==> config.mk <==
export PLATFORM = asap7
export DESIGN_NAME = xbee_cmd_decoder
export DESIGN_NICKNAME = d
export VERILOG_FILES = /design/src/rtl/xbee_pkg.sv /design/src/rtl/inactivity_timer.sv /design/src/rtl/xbee_cmd_decoder.sv
export SDC_FILE = /design/constraint.sdc
export NUM_CORES = 1
export LEC_CHECK = 0
export BUFFER_PORTS_ARGS = -buffer_cell BUFx2_ASAP7_75t_R
export CAP_MARGIN = 20
export CORE_AREA = 1 1 10.8 11
export CORNER = WC
export DETAILED_ROUTE_END_ITERATION = 6
export DIE_AREA = 0 0 11.8 12
export GPL_TIMING_DRIVEN = 0
export PLACE_DENSITY_LB_ADDON = 0.15
export SYNTH_ARGS = -nofsm -noshare
export SYNTH_HDL_FRONTEND = slang
export SYNTH_SLANG_ARGS = --single-unit
export TNS_END_PERCENT = 20
==> constraint.sdc <==
# times in ps, capacitances in fF
create_clock -name clk -period 630 [get_ports clk]
set_clock_uncertainty 5 [all_clocks]
set_input_delay 63 -clock clk [delete_from_list [all_inputs] [get_ports clk]]
set_output_delay 63 -clock clk [all_outputs]
set_load 2 [all_outputs]
==> src/rtl/xbee_pkg.sv <==
// Shared definitions for the XBee command decoder: framing constants, opcodes,
// FSM state encoding and frame-integrity helpers.
package xbee_pkg;

    localparam logic [7:0] SOF_DEFAULT = 8'h7E;

    localparam logic [7:0] OP_GOTO = 8'h01;
    localparam logic [7:0] OP_STOP = 8'h02;
    localparam logic [7:0] OP_PICK = 8'h03;
    localparam logic [7:0] OP_DROP = 8'h04;

    typedef enum logic [1:0] {
        ST_IDLE    = 2'd0,
        ST_GET_CMD = 2'd1,
        ST_GET_ARG = 2'd2,
        ST_GET_CHK = 2'd3
    } state_e;

    function automatic logic [7:0] frame_checksum(input logic [7:0] cmd, input logic [7:0] arg);
        return cmd + arg;
    endfunction

    function automatic logic opcode_legal(input logic [7:0] cmd);
        logic legal;
        case (cmd)
            OP_GOTO, OP_STOP, OP_PICK, OP_DROP: legal = 1'b1;
            default:                            legal = 1'b0;
        endcase
        return legal;
    endfunction

endpackage

==> src/rtl/inactivity_timer.sv <==
// Counts idle cycles while enabled; pulses expired on the last cycle of the
// window unless a clear arrives in that same cycle.
module inactivity_timer #(
    parameter int unsigned TIMEOUT_CYCLES = 5_000_000
) (
    input  logic clk,
    input  logic rst_n,
    input  logic clear,
    input  logic enable,
    output logic expired
);

    localparam int unsigned CW = (TIMEOUT_CYCLES > 2) ? $clog2(TIMEOUT_CYCLES) : 1;
    localparam logic [CW-1:0] LAST = CW'(TIMEOUT_CYCLES - 1);

    logic [CW-1:0] count_r;
    logic          at_last_s;

    assign at_last_s = (count_r == LAST);
    assign expired   = enable && !clear && at_last_s;

    // Idle-cycle counter, restarted by every byte and whenever the window closes
    always_ff @(posedge clk or negedge rst_n) begin
        if (!rst_n) begin
            count_r <= {CW{1'b0}};
        end else if (clear || !enable || at_last_s) begin
            count_r <= {CW{1'b0}};
        end else begin
            count_r <= count_r + CW'(1);
        end
    end

endmodule

==> src/rtl/xbee_cmd_decoder.sv <==
// Frames the XBee UART byte stream into 4-byte SOF/CMD/ARG/CHK packets and
// holds each validated command in a valid/ready output register.
module xbee_cmd_decoder
    import xbee_pkg::*;
#(
    parameter int unsigned TIMEOUT_CYCLES = 5_000_000,
    parameter logic [7:0]  SOF            = SOF_DEFAULT
) (
    input  logic       clk,
    input  logic       rst_n,
    input  logic [7:0] rx_data,
    input  logic       rx_valid,
    output logic       cmd_valid,
    input  logic       cmd_ready,
    output logic [2:0] cmd_code,
    output logic [7:0] cmd_arg,
    output logic       frame_err,
    output logic       overrun,
    output logic [7:0] err_count
);

    state_e     state_r;
    state_e     state_nxt_s;
    logic [7:0] cmd_byte_r;
    logic [7:0] arg_byte_r;
    logic       cmd_ld_s;
    logic       arg_ld_s;
    logic       good_s;
    logic       bad_s;
    logic       timeout_s;
    logic       expired_s;
    logic       load_s;

    logic       cmd_valid_r;
    logic [2:0] cmd_code_r;
    logic [7:0] cmd_arg_r;
    logic       frame_err_r;
    logic       overrun_r;
    logic [7:0] err_count_r;

    inactivity_timer #(
        .TIMEOUT_CYCLES(TIMEOUT_CYCLES)
    ) u_timer (
        .clk    (clk),
        .rst_n  (rst_n),
        .clear  (rx_valid),
        .enable (state_r != ST_IDLE),
        .expired(expired_s)
    );

    // Frame FSM next state and per-byte decisions; a byte always beats the timeout
    always_comb begin
        state_nxt_s = state_r;
        cmd_ld_s    = 1'b0;
        arg_ld_s    = 1'b0;
        good_s      = 1'b0;
        bad_s       = 1'b0;
        timeout_s   = 1'b0;
        if (rx_valid) begin
            case (state_r)
                ST_IDLE: begin
                    if (rx_data == SOF) begin
                        state_nxt_s = ST_GET_CMD;
                    end else begin
                        state_nxt_s = ST_IDLE;
                    end
                end
                ST_GET_CMD: begin
                    cmd_ld_s    = 1'b1;
                    state_nxt_s = ST_GET_ARG;
                end
                ST_GET_ARG: begin
                    arg_ld_s    = 1'b1;
                    state_nxt_s = ST_GET_CHK;
                end
                ST_GET_CHK: begin
                    state_nxt_s = ST_IDLE;
                    if ((frame_checksum(cmd_byte_r, arg_byte_r) == rx_data) && opcode_legal(cmd_byte_r)) begin
                        good_s = 1'b1;
                    end else begin
                        bad_s = 1'b1;
                    end
                end
                default: begin
                    state_nxt_s = ST_IDLE;
                end
            endcase
        end else if (expired_s) begin
            timeout_s   = 1'b1;
            state_nxt_s = ST_IDLE;
        end else begin
            state_nxt_s = state_r;
        end
    end

    assign load_s = good_s && (!cmd_valid_r || cmd_ready);

    // FSM state and operand latches
    always_ff @(posedge clk or negedge rst_n) begin
        if (!rst_n) begin
            state_r    <= ST_IDLE;
            cmd_byte_r <= 8'h00;
            arg_byte_r <= 8'h00;
        end else begin
            state_r <= state_nxt_s;
            if (cmd_ld_s) begin
                cmd_byte_r <= rx_data;
            end
            if (arg_ld_s) begin
                arg_byte_r <= rx_data;
            end
        end
    end

    // Command holding register: reload on consume, otherwise hold until taken
    always_ff @(posedge clk or negedge rst_n) begin
        if (!rst_n) begin
            cmd_valid_r <= 1'b0;
            cmd_code_r  <= 3'd0;
            cmd_arg_r   <= 8'h00;
            overrun_r   <= 1'b0;
        end else begin
            overrun_r <= good_s && cmd_valid_r && !cmd_ready;
            if (load_s) begin
                cmd_valid_r <= 1'b1;
                cmd_code_r  <= cmd_byte_r[2:0];
                cmd_arg_r   <= arg_byte_r;
            end else if (cmd_ready) begin
                cmd_valid_r <= 1'b0;
            end
        end
    end

    // Rejected-frame pulse and saturating error counter (overruns excluded)
    always_ff @(posedge clk or negedge rst_n) begin
        if (!rst_n) begin
            frame_err_r <= 1'b0;
            err_count_r <= 8'h00;
        end else begin
            frame_err_r <= bad_s || timeout_s;
            if ((bad_s || timeout_s) && (err_count_r != 8'hFF)) begin
                err_count_r <= err_count_r + 8'h01;
            end
        end
    end

    assign cmd_valid = cmd_valid_r;
    assign cmd_code  = cmd_code_r;
    assign cmd_arg   = cmd_arg_r;
    assign frame_err = frame_err_r;
    assign overrun   = overrun_r;
    assign err_count = err_count_r;

endmodule

==> asap7_excerpts/config.mk <==
# From asap7/config.mk (excerpt)
# The design's config.mk overrides what is set with ?=.
export DONT_USE_CELLS          = *x1p*_ASAP7* *xp*_ASAP7*
export DONT_USE_CELLS          += SDF* ICG*
export PLACE_DENSITY ?= 0.60
export MIN_ROUTING_LAYER       ?= M2
export MIN_CLK_ROUTING_LAYER   ?= M4
export MAX_ROUTING_LAYER       ?= M7
==> asap7_excerpts/tech.lef <==
# From asap7/lef/asap7_tech_1x_201209.lef (excerpt)
LAYER M2
  TYPE ROUTING ;
  DIRECTION HORIZONTAL ;
  WIDTH 0.018 ;
  PITCH 0.045 0.036 ;
END M2
LAYER M3
  TYPE ROUTING ;
  DIRECTION VERTICAL ;
  PITCH 0.036 ;
  WIDTH 0.018 ;
END M3
LAYER M4
  TYPE ROUTING ;
  DIRECTION HORIZONTAL ;
  PITCH 0.048 ;
  WIDTH 0.024 ;
END M4
LAYER M5
  TYPE ROUTING ;
  DIRECTION VERTICAL ;
  PITCH 0.048 ;
  WIDTH 0.024 ;
END M5
LAYER M6
  TYPE ROUTING ;
  DIRECTION HORIZONTAL ;
  PITCH 0.064 ;
  WIDTH 0.032 ;
END M6
LAYER M7
  TYPE ROUTING ;
  DIRECTION VERTICAL ;
  PITCH 0.064 ;
  WIDTH 0.032 ;
  TYPE ROUTING ;
  DIRECTION VERTICAL ;
END M7
# From asap7/lef/asap7sc7p5t_28_R_1x_220121a.lef (excerpt)
SITE asap7sc7p5t
  CLASS CORE ;
  SIZE 0.054 BY 0.270 ;
END asap7sc7p5t
==> asap7_excerpts/setRC.tcl <==
# From asap7/setRC.tcl (excerpt)
# kohm/um and fF/um, for estimates until the routed wires are extracted.
set_layer_rc -layer M2 -resistance 4.62311E-02 -capacitance 1.84542E-01
set_layer_rc -layer M3 -resistance 3.63251E-02 -capacitance 1.53955E-01
set_layer_rc -layer M4 -resistance 2.03083E-02 -capacitance 1.89434E-01
set_layer_rc -layer M5 -resistance 1.93005E-02 -capacitance 1.71593E-01
set_layer_rc -layer M6 -resistance 1.18619E-02 -capacitance 1.76146E-01
set_layer_rc -layer M7 -resistance 1.25311E-02 -capacitance 1.47030E-01
set_wire_rc -signal -resistance 3.23151E-02 -capacitance 1.73323E-01
set_wire_rc -clock -resistance 5.13971E-02 -capacitance 1.44549E-01
==> asap7_excerpts/cells.lib <==
/* Excerpt of the cell library that the flow read, with its values unchanged. Cells: for some kinds
   of gate, the type with the most total area after synthesis (run 1). It also covers part of the
   worst setup path after synthesis (run 1). Delay tables are given for some arcs of that path, cut
   to the rows and columns near its slews and loads. Where several tables fit an arc's edges, the
   slowest sets its delay; tables that set no delay on this path are left out. Further tables are
   examples, with their first few index points only. Units and nominal conditions, the same in each
   file, are given once. Other cells, attributes and tables are omitted. */
/* asap7/lib/NLDM/asap7sc7p5t_SEQ_RVT_SS_nldm_220123.lib */
library (asap7sc7p5t_SEQ_RVT_SS_nldm_220123) {
  delay_model : table_lookup;
  capacitive_load_unit (1,ff);
  leakage_power_unit : "1pW";
  time_unit : "1ps";
  voltage_unit : "1V";
  nom_temperature : 100;
  nom_voltage : 0.63;
  operating_conditions (PVT_0P63V_100C) {
    process : 1;
    temperature : 100;
    voltage : 0.63;
  }
  lu_table_template (delay_template_7x7) {
    variable_1 : input_net_transition;
    variable_2 : total_output_net_capacitance;
  }
  power_lut_template (passive_power_template_7x1) {
    variable_1 : input_transition_time;
  }
  cell (DFFASRHQNx1_ASAP7_75t_R) {
    area : 0.37908;
    leakage_power () {
      value : 4004.39;
    }
    pin (QN) {
      direction : output;
      function : "IQN";
      timing () {
        related_pin : "CLK";
        timing_sense : non_unate;
        timing_type : rising_edge;
        cell_fall (delay_template_7x7) {
          index_1 ("5, 10, 20");
          index_2 ("2.88, 5.76");
          values ( \
            "103.894, 124.444", \
            "105.75, 126.286", \
            "109.433, 129.978" \
          );
        }
      }
    }
    pin (CLK) {
      direction : input;
      capacitance : 0.433982;
      internal_power () {
        when : "(!D * !RESETN * !SETN * !QN)";
        rise_power (passive_power_template_7x1) {
          index_1 ("5, 10, 20");
          values ( \
            "0.212268, 0.210696, 0.208206" \
          );
        }
      }
    }
    pin (D) {
      direction : input;
      capacitance : 0.527811;
    }
    pin (RESETN) {
      direction : input;
      capacitance : 0.704025;
    }
    pin (SETN) {
      direction : input;
      capacitance : 1.02641;
    }
    ff (IQN,IQNN) {
      clear : "!SETN";
      clocked_on : "CLK";
      next_state : "!D";
      preset : "!RESETN";
    }
  }
}
/* asap7/lib/NLDM/asap7sc7p5t_SIMPLE_RVT_SS_nldm_211120.lib.gz */
library (asap7sc7p5t_SIMPLE_RVT_SS_nldm_211120) {
  lu_table_template (delay_template_7x7_x1) {
    variable_1 : input_net_transition;
    variable_2 : total_output_net_capacitance;
  }
  power_lut_template (power_template_7x7_x1) {
    variable_1 : input_transition_time;
    variable_2 : total_output_net_capacitance;
  }
  cell (AND2x2_ASAP7_75t_R) {
    area : 0.08748;
    pin (Y) {
      direction : output;
      function : "(A * B)";
      timing () {
        related_pin : "B";
        timing_sense : positive_unate;
        timing_type : combinational;
        cell_rise (delay_template_7x7_x1) {
          index_1 ("20, 40");
          index_2 ("1.44, 2.88");
          values ( \
            "32.8624, 38.5289", \
            "39.1545, 44.7979" \
          );
        }
      }
    }
    pin (A) {
      direction : input;
      capacitance : 0.447496;
    }
    pin (B) {
      direction : input;
      capacitance : 0.490388;
    }
  }
  cell (NAND2x1_ASAP7_75t_R) {
    area : 0.08748;
    leakage_power () {
      value : 1019.9;
    }
    pin (Y) {
      direction : output;
      function : "(!A) + (!B)";
    }
    pin (A) {
      direction : input;
      capacitance : 0.924899;
    }
    pin (B) {
      direction : input;
      capacitance : 0.924444;
    }
  }
  cell (OR5x1_ASAP7_75t_R) {
    area : 0.11664;
    pin (Y) {
      direction : output;
      function : "(A) + (B) + (C) + (D) + (E)";
      timing () {
        related_pin : "D";
        timing_sense : positive_unate;
        timing_type : combinational;
        cell_fall (delay_template_7x7_x1) {
          index_1 ("40, 80");
          index_2 ("2.88, 5.76, 11.52");
          values ( \
            "94.1743, 112.245, 143.154", \
            "99.8168, 117.873, 148.839" \
          );
        }
      }
      timing () {
        related_pin : "E";
        timing_sense : positive_unate;
        timing_type : combinational;
        cell_fall (delay_template_7x7_x1) {
          index_1 ("20, 40, 80, 160");
          index_2 ("0.72, 1.44, 2.88, 5.76");
          values ( \
            "73.7134, 80.7947, 91.9709, 110.042", \
            "76.7967, 83.8743, 95.0801, 113.129", \
            "81.9727, 89.0235, 100.183, 118.266", \
            "88.1221, 95.5176, 107.078, 125.597" \
          );
        }
      }
    }
    pin (A) {
      direction : input;
      capacitance : 0.483058;
    }
    pin (B) {
      direction : input;
      capacitance : 0.434739;
    }
    pin (C) {
      direction : input;
      capacitance : 0.433194;
    }
    pin (D) {
      direction : input;
      capacitance : 0.434474;
    }
    pin (E) {
      direction : input;
      capacitance : 0.47167;
    }
  }
  cell (XNOR2x1_ASAP7_75t_R) {
    area : 0.17496;
    pin (Y) {
      direction : output;
      function : "(A * B) + (!A * !B)";
      timing () {
        related_pin : "B";
        timing_sense : negative_unate;
        timing_type : combinational;
        when : "!A";
        cell_rise (delay_template_7x7_x1) {
          index_1 ("20, 40, 80");
          index_2 ("0.72, 1.44");
          values ( \
            "18.6137, 23.3377", \
            "22.6811, 28.1263", \
            "28.1517, 34.8393" \
          );
        }
      }
    }
    pin (A) {
      direction : input;
      capacitance : 1.3931;
    }
    pin (B) {
      direction : input;
      capacitance : 1.40192;
    }
  }
  cell (XNOR2x2_ASAP7_75t_R) {
    area : 0.16038;
    leakage_power () {
      value : 3279.96;
    }
    pin (Y) {
      direction : output;
      function : "(A * B) + (!A * !B)";
      internal_power () {
        related_pin : "B";
        when : "!A";
        rise_power (power_template_7x7_x1) {
          index_1 ("5, 10, 20");
          index_2 ("1.44, 2.88, 5.76");
          values ( \
            "0.379542, 0.384957, 0.390199", \
            "0.376069, 0.38137, 0.386632", \
            "0.372643, 0.377975, 0.383263" \
          );
        }
      }
    }
    pin (A) {
      direction : input;
      capacitance : 0.902191;
    }
    pin (B) {
      direction : input;
      capacitance : 0.858791;
    }
  }
}
# The excerpt's cells in the synthesized netlist (run 1)
[synth_cell_usage]
columns = ["lib_cell", "count", "total_area_um2"]
rows = [
  ["DFFASRHQNx1", 63, 23.882],
  ["XNOR2x2", 20, 3.208],
  ["NAND2x1", 31, 2.712],
  ["AND2x2", 10, 0.875],
  ["OR5x1", 5, 0.583],
  ["XNOR2x1", 1, 0.175],
  ["types not in the excerpt (23)", 211, 18.881],
  ["all cells", 341, 50.316],
]

# Worst setup path after synthesis (run 1), arc by arc
# No wires, ideal clock.
[synth_launch]
path_kind = "reg-to-reg"
launch_clock_arrival_ps = 0.0
[synth_path_arcs]
columns = ["lib_cell", "arc", "edge_in_out", "input_transition_ps", "output_load_fF", "cell_delay_ps", "out_arrival_ps"]
rows = [
  ["DFFASRHQNx1", "CLK to QN", "rise to fall", 0.0, 3.19, 104.2, 104.2],
  ["OR5x1", "E to Y", "fall to fall", 63.0, 3.30, 100.6, 204.9],
  ["OR5x1", "D to Y", "fall to fall", 53.0, 3.25, 98.3, 303.2],
  ["OR5x1", "E to Y", "fall to fall", 52.7, 2.42, 93.2, 396.4],
  ["OR3x1", "C to Y", "fall to fall", 44.5, 2.42, 62.3, 458.7],
  ["OR3x1", "C to Y", "fall to fall", 36.1, 2.91, 63.9, 522.6],
  ["OR5x1", "E to Y", "fall to fall", 40.7, 1.90, 87.6, 610.2],
  ["XNOR2x1", "B to Y", "fall to rise", 39.3, 0.49, 20.8, 631.0],
  ["AND2x2", "B to Y", "rise to rise", 24.7, 0.53, 30.8, 661.7],
]
[synth_capture]
t_arrival_ps = 661.7
required_time_ps = 591.1
slack_ps = -70.6

==> out/metrics.csv, run 1 <==
metric,value,unit
outcome,completed,
yosysTopAreaCell,DFFASRHQNx1,
crit_family,compound AO/OA/AOI/OAI gates,
die-width,11.8,um
layout_common_cells,"80 x BUFx2, 63 x DFFASRHQNx1, 63 x TIEHIx1",
cts_sinks,63,
portBuffers,33,
worstMarginPinSlew,132,ps
cts_tree,done,
grt_pass1_wl,1550,um
row_count,36,
die_area,142,um^2
synth-compound-area-share,11.7,%
clock.fmax,1620,MHz
track_usage,8.33,%
critPathArrivalTime,681,ps
ys_types,29,
clk_latency,98,ps
yosys.area_share.simple,24.5,%
setup_violations,0,
first_global_vias,3340,
worstReg2RegStart,arg_byte_r[1]$_DFFE_PN0P_,
ys_ff_latch,63,
power_leakage,625,nW
holdWs,15.1,ps
power_density,6000,nW/um^2
num-nets-final,491,
tns,0,ps
area_delta_synth_final,23.3,%
synth_comb_area_leader,simple AND/OR/NAND/NOR gates,
yosysWarnings,1,
maxCapViolations,0,
cts_buffer_depth,2,
final_common_cell,BUFx2,
antenna_cells,0,
finalWirelength,921,um
critical_path_class,flop to flop,
syn_area_per_cell,0.148,um^2
slowest_stage,DFFASRHQNx1,
ir_worst_vdd,2.64,mV
core_area,95.0,um^2
dp_hpwl,664,um
crit_required,694,ps
synth_xor_area_share,9.91,%
timing.final.crit_share,97.9,%
start_util,53.0,%
wire_per_inst,1.66,um
gp_congestion,0.545,
htreeDepth,3,
finalWorstSetupSlack,13.5,ps
report.final.slew_viol_count,0,
synthDominantCellAreaShare,47.5,%
drtIter0Drc,85,
drt-pass1-iter-count,2,
viasPerCell,6.25,
period_needed,617,ps
cts_root_buffer,BUFx2,
crit_chain,"FAx1, XNOR2x2, AND3x1, OA211x2, AND5x2, AOI211x1, OA211x2, XNOR2x2",
rsz0062_at_grt,true,
cp-end-kind,flop,
cts_buffers,9,
grt-ovfl-total,0,
syn_inst,341,
drive_gt1_share,36.2,%
min_path_type,input port to flop,
start_kind,flop,
ant_nets,0,
route.detailed.drc,0,
ioPinCount,34,
grt_start_max_net_pins,26,
critical_path.max_stage_delay,132,ps
final_hold_viol_count,0,
synthTopCellsByArea,"DFFASRHQNx1 47%, XNOR2x2 6.4%, NAND2x1 5.4%, AND3x1 4.2%, NOR2x1 4.0%",
fill_cells,549,
synth_fa_ha_area_share,1.19,%
netlist_area,50.3,um^2
path_max_fanout,6,
dieHeight,12,um
pre_cts_ws,-81.5,ps
vias,3471,
maxSlewHeadroom,58.8,%
clkTransAtPathRegs,61,ps
worstHoldStart,rx_data[3],
yosysSeqAreaShare,47.5,%
critPathBufInv,0,
startpoint,arg_byte_r[1]$_DFFE_PN0P_,
==> flip-flops by register name (all words and copies together) (netlist names) <==
register         flops
u_timer.count_r     23
arg_byte_r           8
cmd_arg              8
cmd_byte_r           8
err_count            8
cmd_code             3
state_r              2
cmd_valid            1
frame_err            1
overrun              1
==> metrics by stage <==
stage | instance area (um^2) | total power, mW | util (%) | std cells
floorplan | 53.0 | 0.277 | - | 403
global placement | 57.5 | 0.300 | 60.6 | 508
detailed placement | 58.1 | 0.304 | 61.2 | 510
CTS | 61.6 | 0.370 | 64.8 | 548
global route | 62.1 | 0.386 | 65.3 | 555
finish | 62.1 | 0.372 | 65.3 | 555
==> power breakdown <==
| part | switching (mW) | internal (mW) | total, mW |
|---|---|---|---|
| clock | 0.0373 | 0.0254 | 0.0627 |
| combinational | 0.0857 | 0.106 | 0.192 |
| sequential | 0.0224 | 0.0948 | 0.117 |
==> tightest hold or removal path: cells and delay by family <==
family,cells,cell delay [ps]
AO/OA/AOI/OAI,1,33
buffers and inverters,2,56
==> final cells by class <==
type / instances / area, um^2 / area share (%)
Buffer: 11 / 0.889 / 1.43
Multi-Input combinational cell: 226 / 24.0 / 38.7
Sequential cell: 63 / 23.9 / 38.5
Timing Repair Buffer: 65 / 5.19 / 8.36
Inverter: 39 / 1.71 / 2.75
Tie cell: 63 / 2.76 / 4.44
Clock buffer: 11 / 1.06 / 1.72
Tap cell: 72 / 2.10 / 3.38
Clock inverter: 5 / 0.467 / 0.752
==> final timing paths <==
path | endpoint | slack, ps | depth (start not counted)
max | err_count[4]$_DFFE_PN0P_ | 13 | 8
min in group asynchronous | cmd_byte_r[7]$_DFFE_PN0P_ | 19 | 4
min reg2reg | err_count[7]$_DFFE_PN0P_ | 78 | 1
max in group asynchronous | u_timer.count_r[14]$_DFF_PN0_ | 518 | 4
max reg2reg | err_count[4]$_DFFE_PN0P_ | 13 | 8
min | cmd_byte_r[3]$_DFFE_PN0P_ | 15 | 3
==> repair_timing <==
| item | CTS | global route |
|---|---|---|
| endpoints found under the setup margin | 22 | 20 |
| endpoints found under the hold margin | 34 | 1 |
| gates resized for setup | 7 | 0 |
| setup buffers | 11 | 7 |
| pin swaps | 10 | 7 |
| hold buffers | 11 | 1 |
==> cells by family after synthesis <==
family | after synthesis
AO/OA/AOI/OAI | 56
adder cells (fa/ha/maj) | 4
flip-flops | 63
other | 1
XOR/XNOR | 31
AND/OR/NAND/NOR | 135
buffers and inverters | 51
==> cell usage after synthesis <==
library cell,n
DFFASRHQNx1,63
INVx1,39
NAND2x1,31
AND3x1,24
NOR2x1,23
AO21x1,21
XNOR2x2,20
OA21x2,17
OR2x2,16
BUFx2,12
AND2x2,10
OR3x1,10
XOR2x2,10
AND4x1,9
OAI21x1,6
OR5x1,5
AOI21x1,4
OA211x2,4
AND5x1,3
MAJx2,3
AOI211x1,2
OR4x1,2
AO221x1,1
FAx1,1
NAND3x1,1
NOR3x1,1
OA222x2,1
TIEHIx1,1
XNOR2x1,1
==> layer usage <==
metal | global-route usage [%] | wire length, um | vias up
M1 | - | - | 1334
M2 | 18.4 | 349 | 1981
M3 | 17.7 | 492 | 129
M4 | 2.15 | 55 | 27
M5 | 2.45 | 23 | 0
M6 | 0 | 0 | 0
M7 | 0 | 0 | -
(Power assumes the default switching activity.)
==> inputs of run 2 (changes only) <==
--- a/config.mk
+++ b/config.mk
@@ -7,10 +7,10 @@
 export LEC_CHECK = 0
 export BUFFER_PORTS_ARGS = -buffer_cell BUFx2_ASAP7_75t_R
 export CAP_MARGIN = 20
-export CORE_AREA = 1 1 10.8 11
+export CORE_AREA = 1 1 14.7 8.1
 export CORNER = WC
 export DETAILED_ROUTE_END_ITERATION = 6
-export DIE_AREA = 0 0 11.8 12
+export DIE_AREA = 0 0 15.7 9.1
 export GPL_TIMING_DRIVEN = 0
 export PLACE_DENSITY_LB_ADDON = 0.15
 export SYNTH_ARGS = -nofsm -noshare
==> constraint.sdc (replaced) <==
# times in ps, capacitances in fF
create_clock -name clk -period 730 [get_ports clk]
set_clock_uncertainty 5 [all_clocks]
set_input_delay 73 -clock clk [delete_from_list [all_inputs] [get_ports clk]]
set_output_delay 73 -clock clk [all_outputs]
set_load 2 [all_outputs]
==> out/metrics.csv, run 2 (synthesis results as in run 1) <==
metric,value,unit
outcome,completed,
final_hold_viol_count,0,
report.final.slew_viol_count,0,
stdcell_count,510,
r2r_end,u_timer.count_r[22]$_DFF_PN0_,
first_global_vias,3039,
drt-pass1-iter-count,5,
post_cts_resized,0,
grt_pass1_wl,1540,um
crit_required,788,ps
die-width,15.7,um
ir_worst_vdd,1.95,mV
critical_path_class,flop to flop,
worstReg2RegStart,u_timer.count_r[3]$_DFF_PN0_,
start_util,52.5,%
grt-ovfl-total,0,
clock.fmax,1420,MHz
critPathArrivalTime,760,ps
grt_start_max_net_pins,29,
largest_reg_flops,23,
maxCapViolations,0,
vias,3509,
cts_buffers,9,
start_kind,flop,
power_leakage,594,nW
viasPerCell,6.88,
worstMarginPinSlew,129,ps
stdcell_area,59.6,um^2
layout_common_cells,"63 x DFFASRHQNx1, 63 x TIEHIx1, 49 x BUFx2",
rsz0062_at_grt,false,
num-nets-final,467,
r2r_slack,28,ps
period_needed,702,ps
min_path_type,input port to asynchronous set/reset pin,
regMostFlops,u_timer.count_r,
die_area,143,um^2
timing.final.crit_share,96.1,%
dp_hpwl,735,um
clk_latency,91,ps
reg2reg_depth,8,
cts_buffer_depth,2,
path_max_fanout,5,
dieHeight,9.10,um
ant_nets,0,
row_count,26,
drive_gt1_share,32.3,%
route.detailed.drc,0,
placedCellCount,490,
setup_violations,0,
cts_root_buffer,BUFx4,
area_delta_synth_final,18.4,%
cp-end-kind,flop,
gp_congestion,0.544,
clkTransAtPathRegs,33,ps
total_power,0.322,mW
track_usage,8.79,%
htreeDepth,3,
cts_sinks,63,
cts_tree,done,
drtIter0Drc,89,
wire_per_inst,1.87,um
place_area,57.5,um^2
core_area,95.9,um^2
maxSlewHeadroom,59.8,%
ioPinCount,34,
portBuffers,33,
power_density,5400,nW/um^2
antenna_cells,0,
finalWirelength,953,um
-- run 2: worst max-delay path by stage --
stage	startpoint	end	slack (ps)
after floorplan	u_timer.count_r[0]$_DFF_PN0_	u_timer.count_r[22]$_DFF_PN0_	29
after global placement	u_timer.count_r[0]$_DFF_PN0_	u_timer.count_r[22]$_DFF_PN0_	-2
after global routing	u_timer.count_r[3]$_DFF_PN0_	u_timer.count_r[22]$_DFF_PN0_	10
final	u_timer.count_r[3]$_DFF_PN0_	u_timer.count_r[22]$_DFF_PN0_	28
after detailed placement	u_timer.count_r[0]$_DFF_PN0_	u_timer.count_r[22]$_DFF_PN0_	-7
after CTS	u_timer.count_r[2]$_DFF_PN0_	u_timer.count_r[22]$_DFF_PN0_	5
-- run 2: cell type report --
cell class                 count  area, um^2
fill                         525        36.3
tap                           52        1.52
tie                           63        2.76
sequential                    63        23.9
clock inverter                 4       0.350
inverter                      39        1.71
clock buffer                  11        1.30
buffer                        12       0.875
timing repair buffer          40        3.37
multi-input combinational    226        23.8
-- run 2: repair_timing --
action | in CTS | in global routing
hold endpoints to repair | 15 | 0
setup buffers | 2 | 1
hold buffers | 2 | 0
pin swaps | 0 | 2
setup endpoints to repair | 1 | 3
-- run 2: layer usage --
metal	wire, um	global-route usage [%]
M6	0	0
M5	23	2.13
M7	0	0
M4	106	3.22
M2	431	23.9
M3	391	14.0
-- run 2: where the power goes --
part           total [mW]  switching, mW  internal [mW]
sequential          0.103         0.0209         0.0822
clock              0.0575         0.0299         0.0276
combinational       0.161         0.0722         0.0884
-- run 2: critical path, stage by stage, from the launching register on --
cell and delay [ps]:
DFFASRHQNx1 105, OR5x1 101, OR5x1 89, OR5x1 96, OR3x1 66, OR3x1 68
OR5x1 91, XNOR2x1 22, AND2x2 32
-- run 2: per-stage QoR --
step / utilization (%) / hold WS [ps] / TNS [ps] / setup slack [ps]
floorplan: - / 39.8 / 0 / 29.4
global placement: 59.4 / 84.3 / -2.08 / -2.08
detailed placement: 60.0 / 78.7 / -7.11 / -7.11
CTS: 62.0 / 11.2 / 0 / 4.93
global route: 62.1 / 7.45 / 0 / 10.2
finish: 62.1 / 13.2 / 0 / 28.2
==> inputs of run 3 (changes only) <==
--- a/config.mk
+++ b/config.mk
@@ -13,6 +13,7 @@
 export DIE_AREA = 0 0 15.7 9.1
 export GPL_TIMING_DRIVEN = 0
 export PLACE_DENSITY_LB_ADDON = 0.15
+export RECOVER_POWER = 100
 export SYNTH_ARGS = -nofsm -noshare
 export SYNTH_HDL_FRONTEND = slang
 export SYNTH_SLANG_ARGS = --single-unit
==> out/metrics.csv, run 3 (synthesis results as in run 1) <==
metric,value,unit
outcome,completed,
crit_required,788,ps
power_density,5430,nW/um^2
clock.fmax,1420,MHz
start_util,52.5,%
timing.final.crit_share,96.2,%
path_max_fanout,5,
period_needed,702,ps
cts_tree,done,
num-nets-final,467,
clkPwrFrac,17.9,%
cp-end-kind,flop,
cts_buffers,9,
drtIter0Drc,111,
clk_latency,91,ps
critPathBufInv,0,
total_power,0.321,mW
min_path_type,input port to flop,
row_count,26,
multi_input_area,23.8,um^2
grt_start_max_net_pins,29,
report.final.slew_viol_count,0,
setup_violations,0,
critPathArrivalTime,760,ps
rsz0062_at_grt,false,
ant_nets,0,
r2r_end,u_timer.count_r[22]$_DFF_PN0_,
critical_path.max_stage_delay,105,ps
area_delta_synth_final,17.5,%
htreeDepth,3,
grt_pass1_wl,1540,um
portBuffers,33,
layout_common_cells,"63 x DFFASRHQNx1, 63 x TIEHIx1, 52 x BUFx2",
dieHeight,9.10,um
crit_family,simple AND/OR/NAND/NOR gates,
maxSlewHeadroom,40.3,%
power_leakage,583,nW
p_seq_share,32.2,%
r2r_slack,28,ps
hold_path_depth,2,
vias,3522,
regArea,23.9,um^2
stdcell_area,59.1,um^2
drive_gt1_share,32.3,%
post_cts_resized,0,
worstMarginPinSlew,191,ps
fill_cells,531,
maxCapViolations,0,
crit_top_cell,OR5x1,
drt-pass1-iter-count,4,
largest_reg_flops,23,
path_depth,8,
ir_worst_vdd,1.96,mV
critical_path_class,flop to flop,
slowest_stage,DFFASRHQNx1,
finalWirelength,953,um
dp_hpwl,735,um
grt-ovfl-total,0,
antenna_cells,0,
cts_sinks,63,
wire_per_inst,1.87,um
final_hold_viol_count,0,
gp_congestion,0.544,
start_kind,flop,
worstReg2RegStart,u_timer.count_r[3]$_DFF_PN0_,
cts_root_buffer,BUFx4,
cts_buffer_depth,2,
place_area,57.5,um^2
switchingPower,0.123,mW
worstHoldStart,rx_data[2],
ioPinCount,34,
first_global_vias,3039,
sw_frac_of_total,38.2,%
route.detailed.drc,0,
core_area,95.9,um^2
reg2reg_depth,8,
crit_chain,"OR5x1, OR5x1, OR5x1, OR3x1, OR3x1, OR5x1, XNOR2x1, AND2x2",
regMostFlops,u_timer.count_r,
die-width,15.7,um
clkTransAtPathRegs,32,ps
die_area,143,um^2
p_int,0.198,mW
track_usage,8.79,%
worstHoldEndpoint,arg_byte_r[2]$_DFFE_PN0P_,
viasPerCell,6.91,
comb_power_share,50.0,%
[run 3: worst max path at each step]
stage                                       from                             to
floorplan           u_timer.count_r[0]$_DFF_PN0_  u_timer.count_r[22]$_DFF_PN0_
detailed placement  u_timer.count_r[0]$_DFF_PN0_  u_timer.count_r[22]$_DFF_PN0_
finish              u_timer.count_r[3]$_DFF_PN0_  u_timer.count_r[22]$_DFF_PN0_
global placement    u_timer.count_r[0]$_DFF_PN0_  u_timer.count_r[22]$_DFF_PN0_
CTS                 u_timer.count_r[2]$_DFF_PN0_  u_timer.count_r[22]$_DFF_PN0_
global route        u_timer.count_r[3]$_DFF_PN0_  u_timer.count_r[22]$_DFF_PN0_
[run 3: layout make-up]
cell class              instances  share of cell area [%]
flip-flops and latches         63                    40.4
multi-input cells             226                    40.3
repair buffers                 40                    4.93
tie cells                      63                    4.66
inverters                      39                    2.89
well taps                      52                    2.57
clock buffers                  11                    2.20
plain buffers                  12                    1.48
clock inverters                 4                   0.592
[run 3: routing by layer]
metal / wire length, um / part of all wire (%) / global-route usage, % / up-vias
M7: 0 / 0 / 0 / -
M6: 0 / 0 / 0 / 0
M5: 23 / 2.4 / 2.13 / 0
M4: 106 / 11 / 3.22 / 25
M3: 398 / 42 / 14.0 / 244
M2: 425 / 45 / 23.9 / 1968
M1: - / - / - / 1285
[run 3: metrics by stage]
step                      worst slack (ps)  std cells  util, %  hold WS, ps  TNS, ps
after detailed placement             -7.11        490     60.0         78.7    -7.11
after floorplan                       29.4        403        -         39.8        0
after global routing                  10.2        510     61.6         7.45        0
after CTS                             4.93        509     62.0         11.2        0
after global placement               -2.08        488     59.4         84.3    -2.08
final                                 27.7        510     61.6         14.0        0
[run 3: power groups by stage]
| stage | Combinational, mW | Sequential (mW) | Clock, mW |
|---|---|---|---|
| floorplan | 0.138 | 0.101 | 0 |
| global placement | 0.156 | 0.105 | 0 |
| detailed placement | 0.159 | 0.105 | 0 |
| CTS | 0.161 | 0.103 | 0.0582 |
| global route | 0.168 | 0.105 | 0.0607 |
| finish | 0.160 | 0.103 | 0.0574 |
[run 3: worst reg2reg max path: stages, from the launching register on]
cell and delay [ps]:
DFFASRHQNx1 105, OR5x1 101, OR5x1 90, OR5x1 96, OR3x1 66, OR3x1 68, OR5x1 91, XNOR2x1 22
AND2x2 32
[run 3: repair_timing]
item	CTS	global route
setup endpoints to repair	1	3
setup buffers	2	1
endpoints found under the hold margin	15	0
hold buffers	2	0
pin swaps	0	2
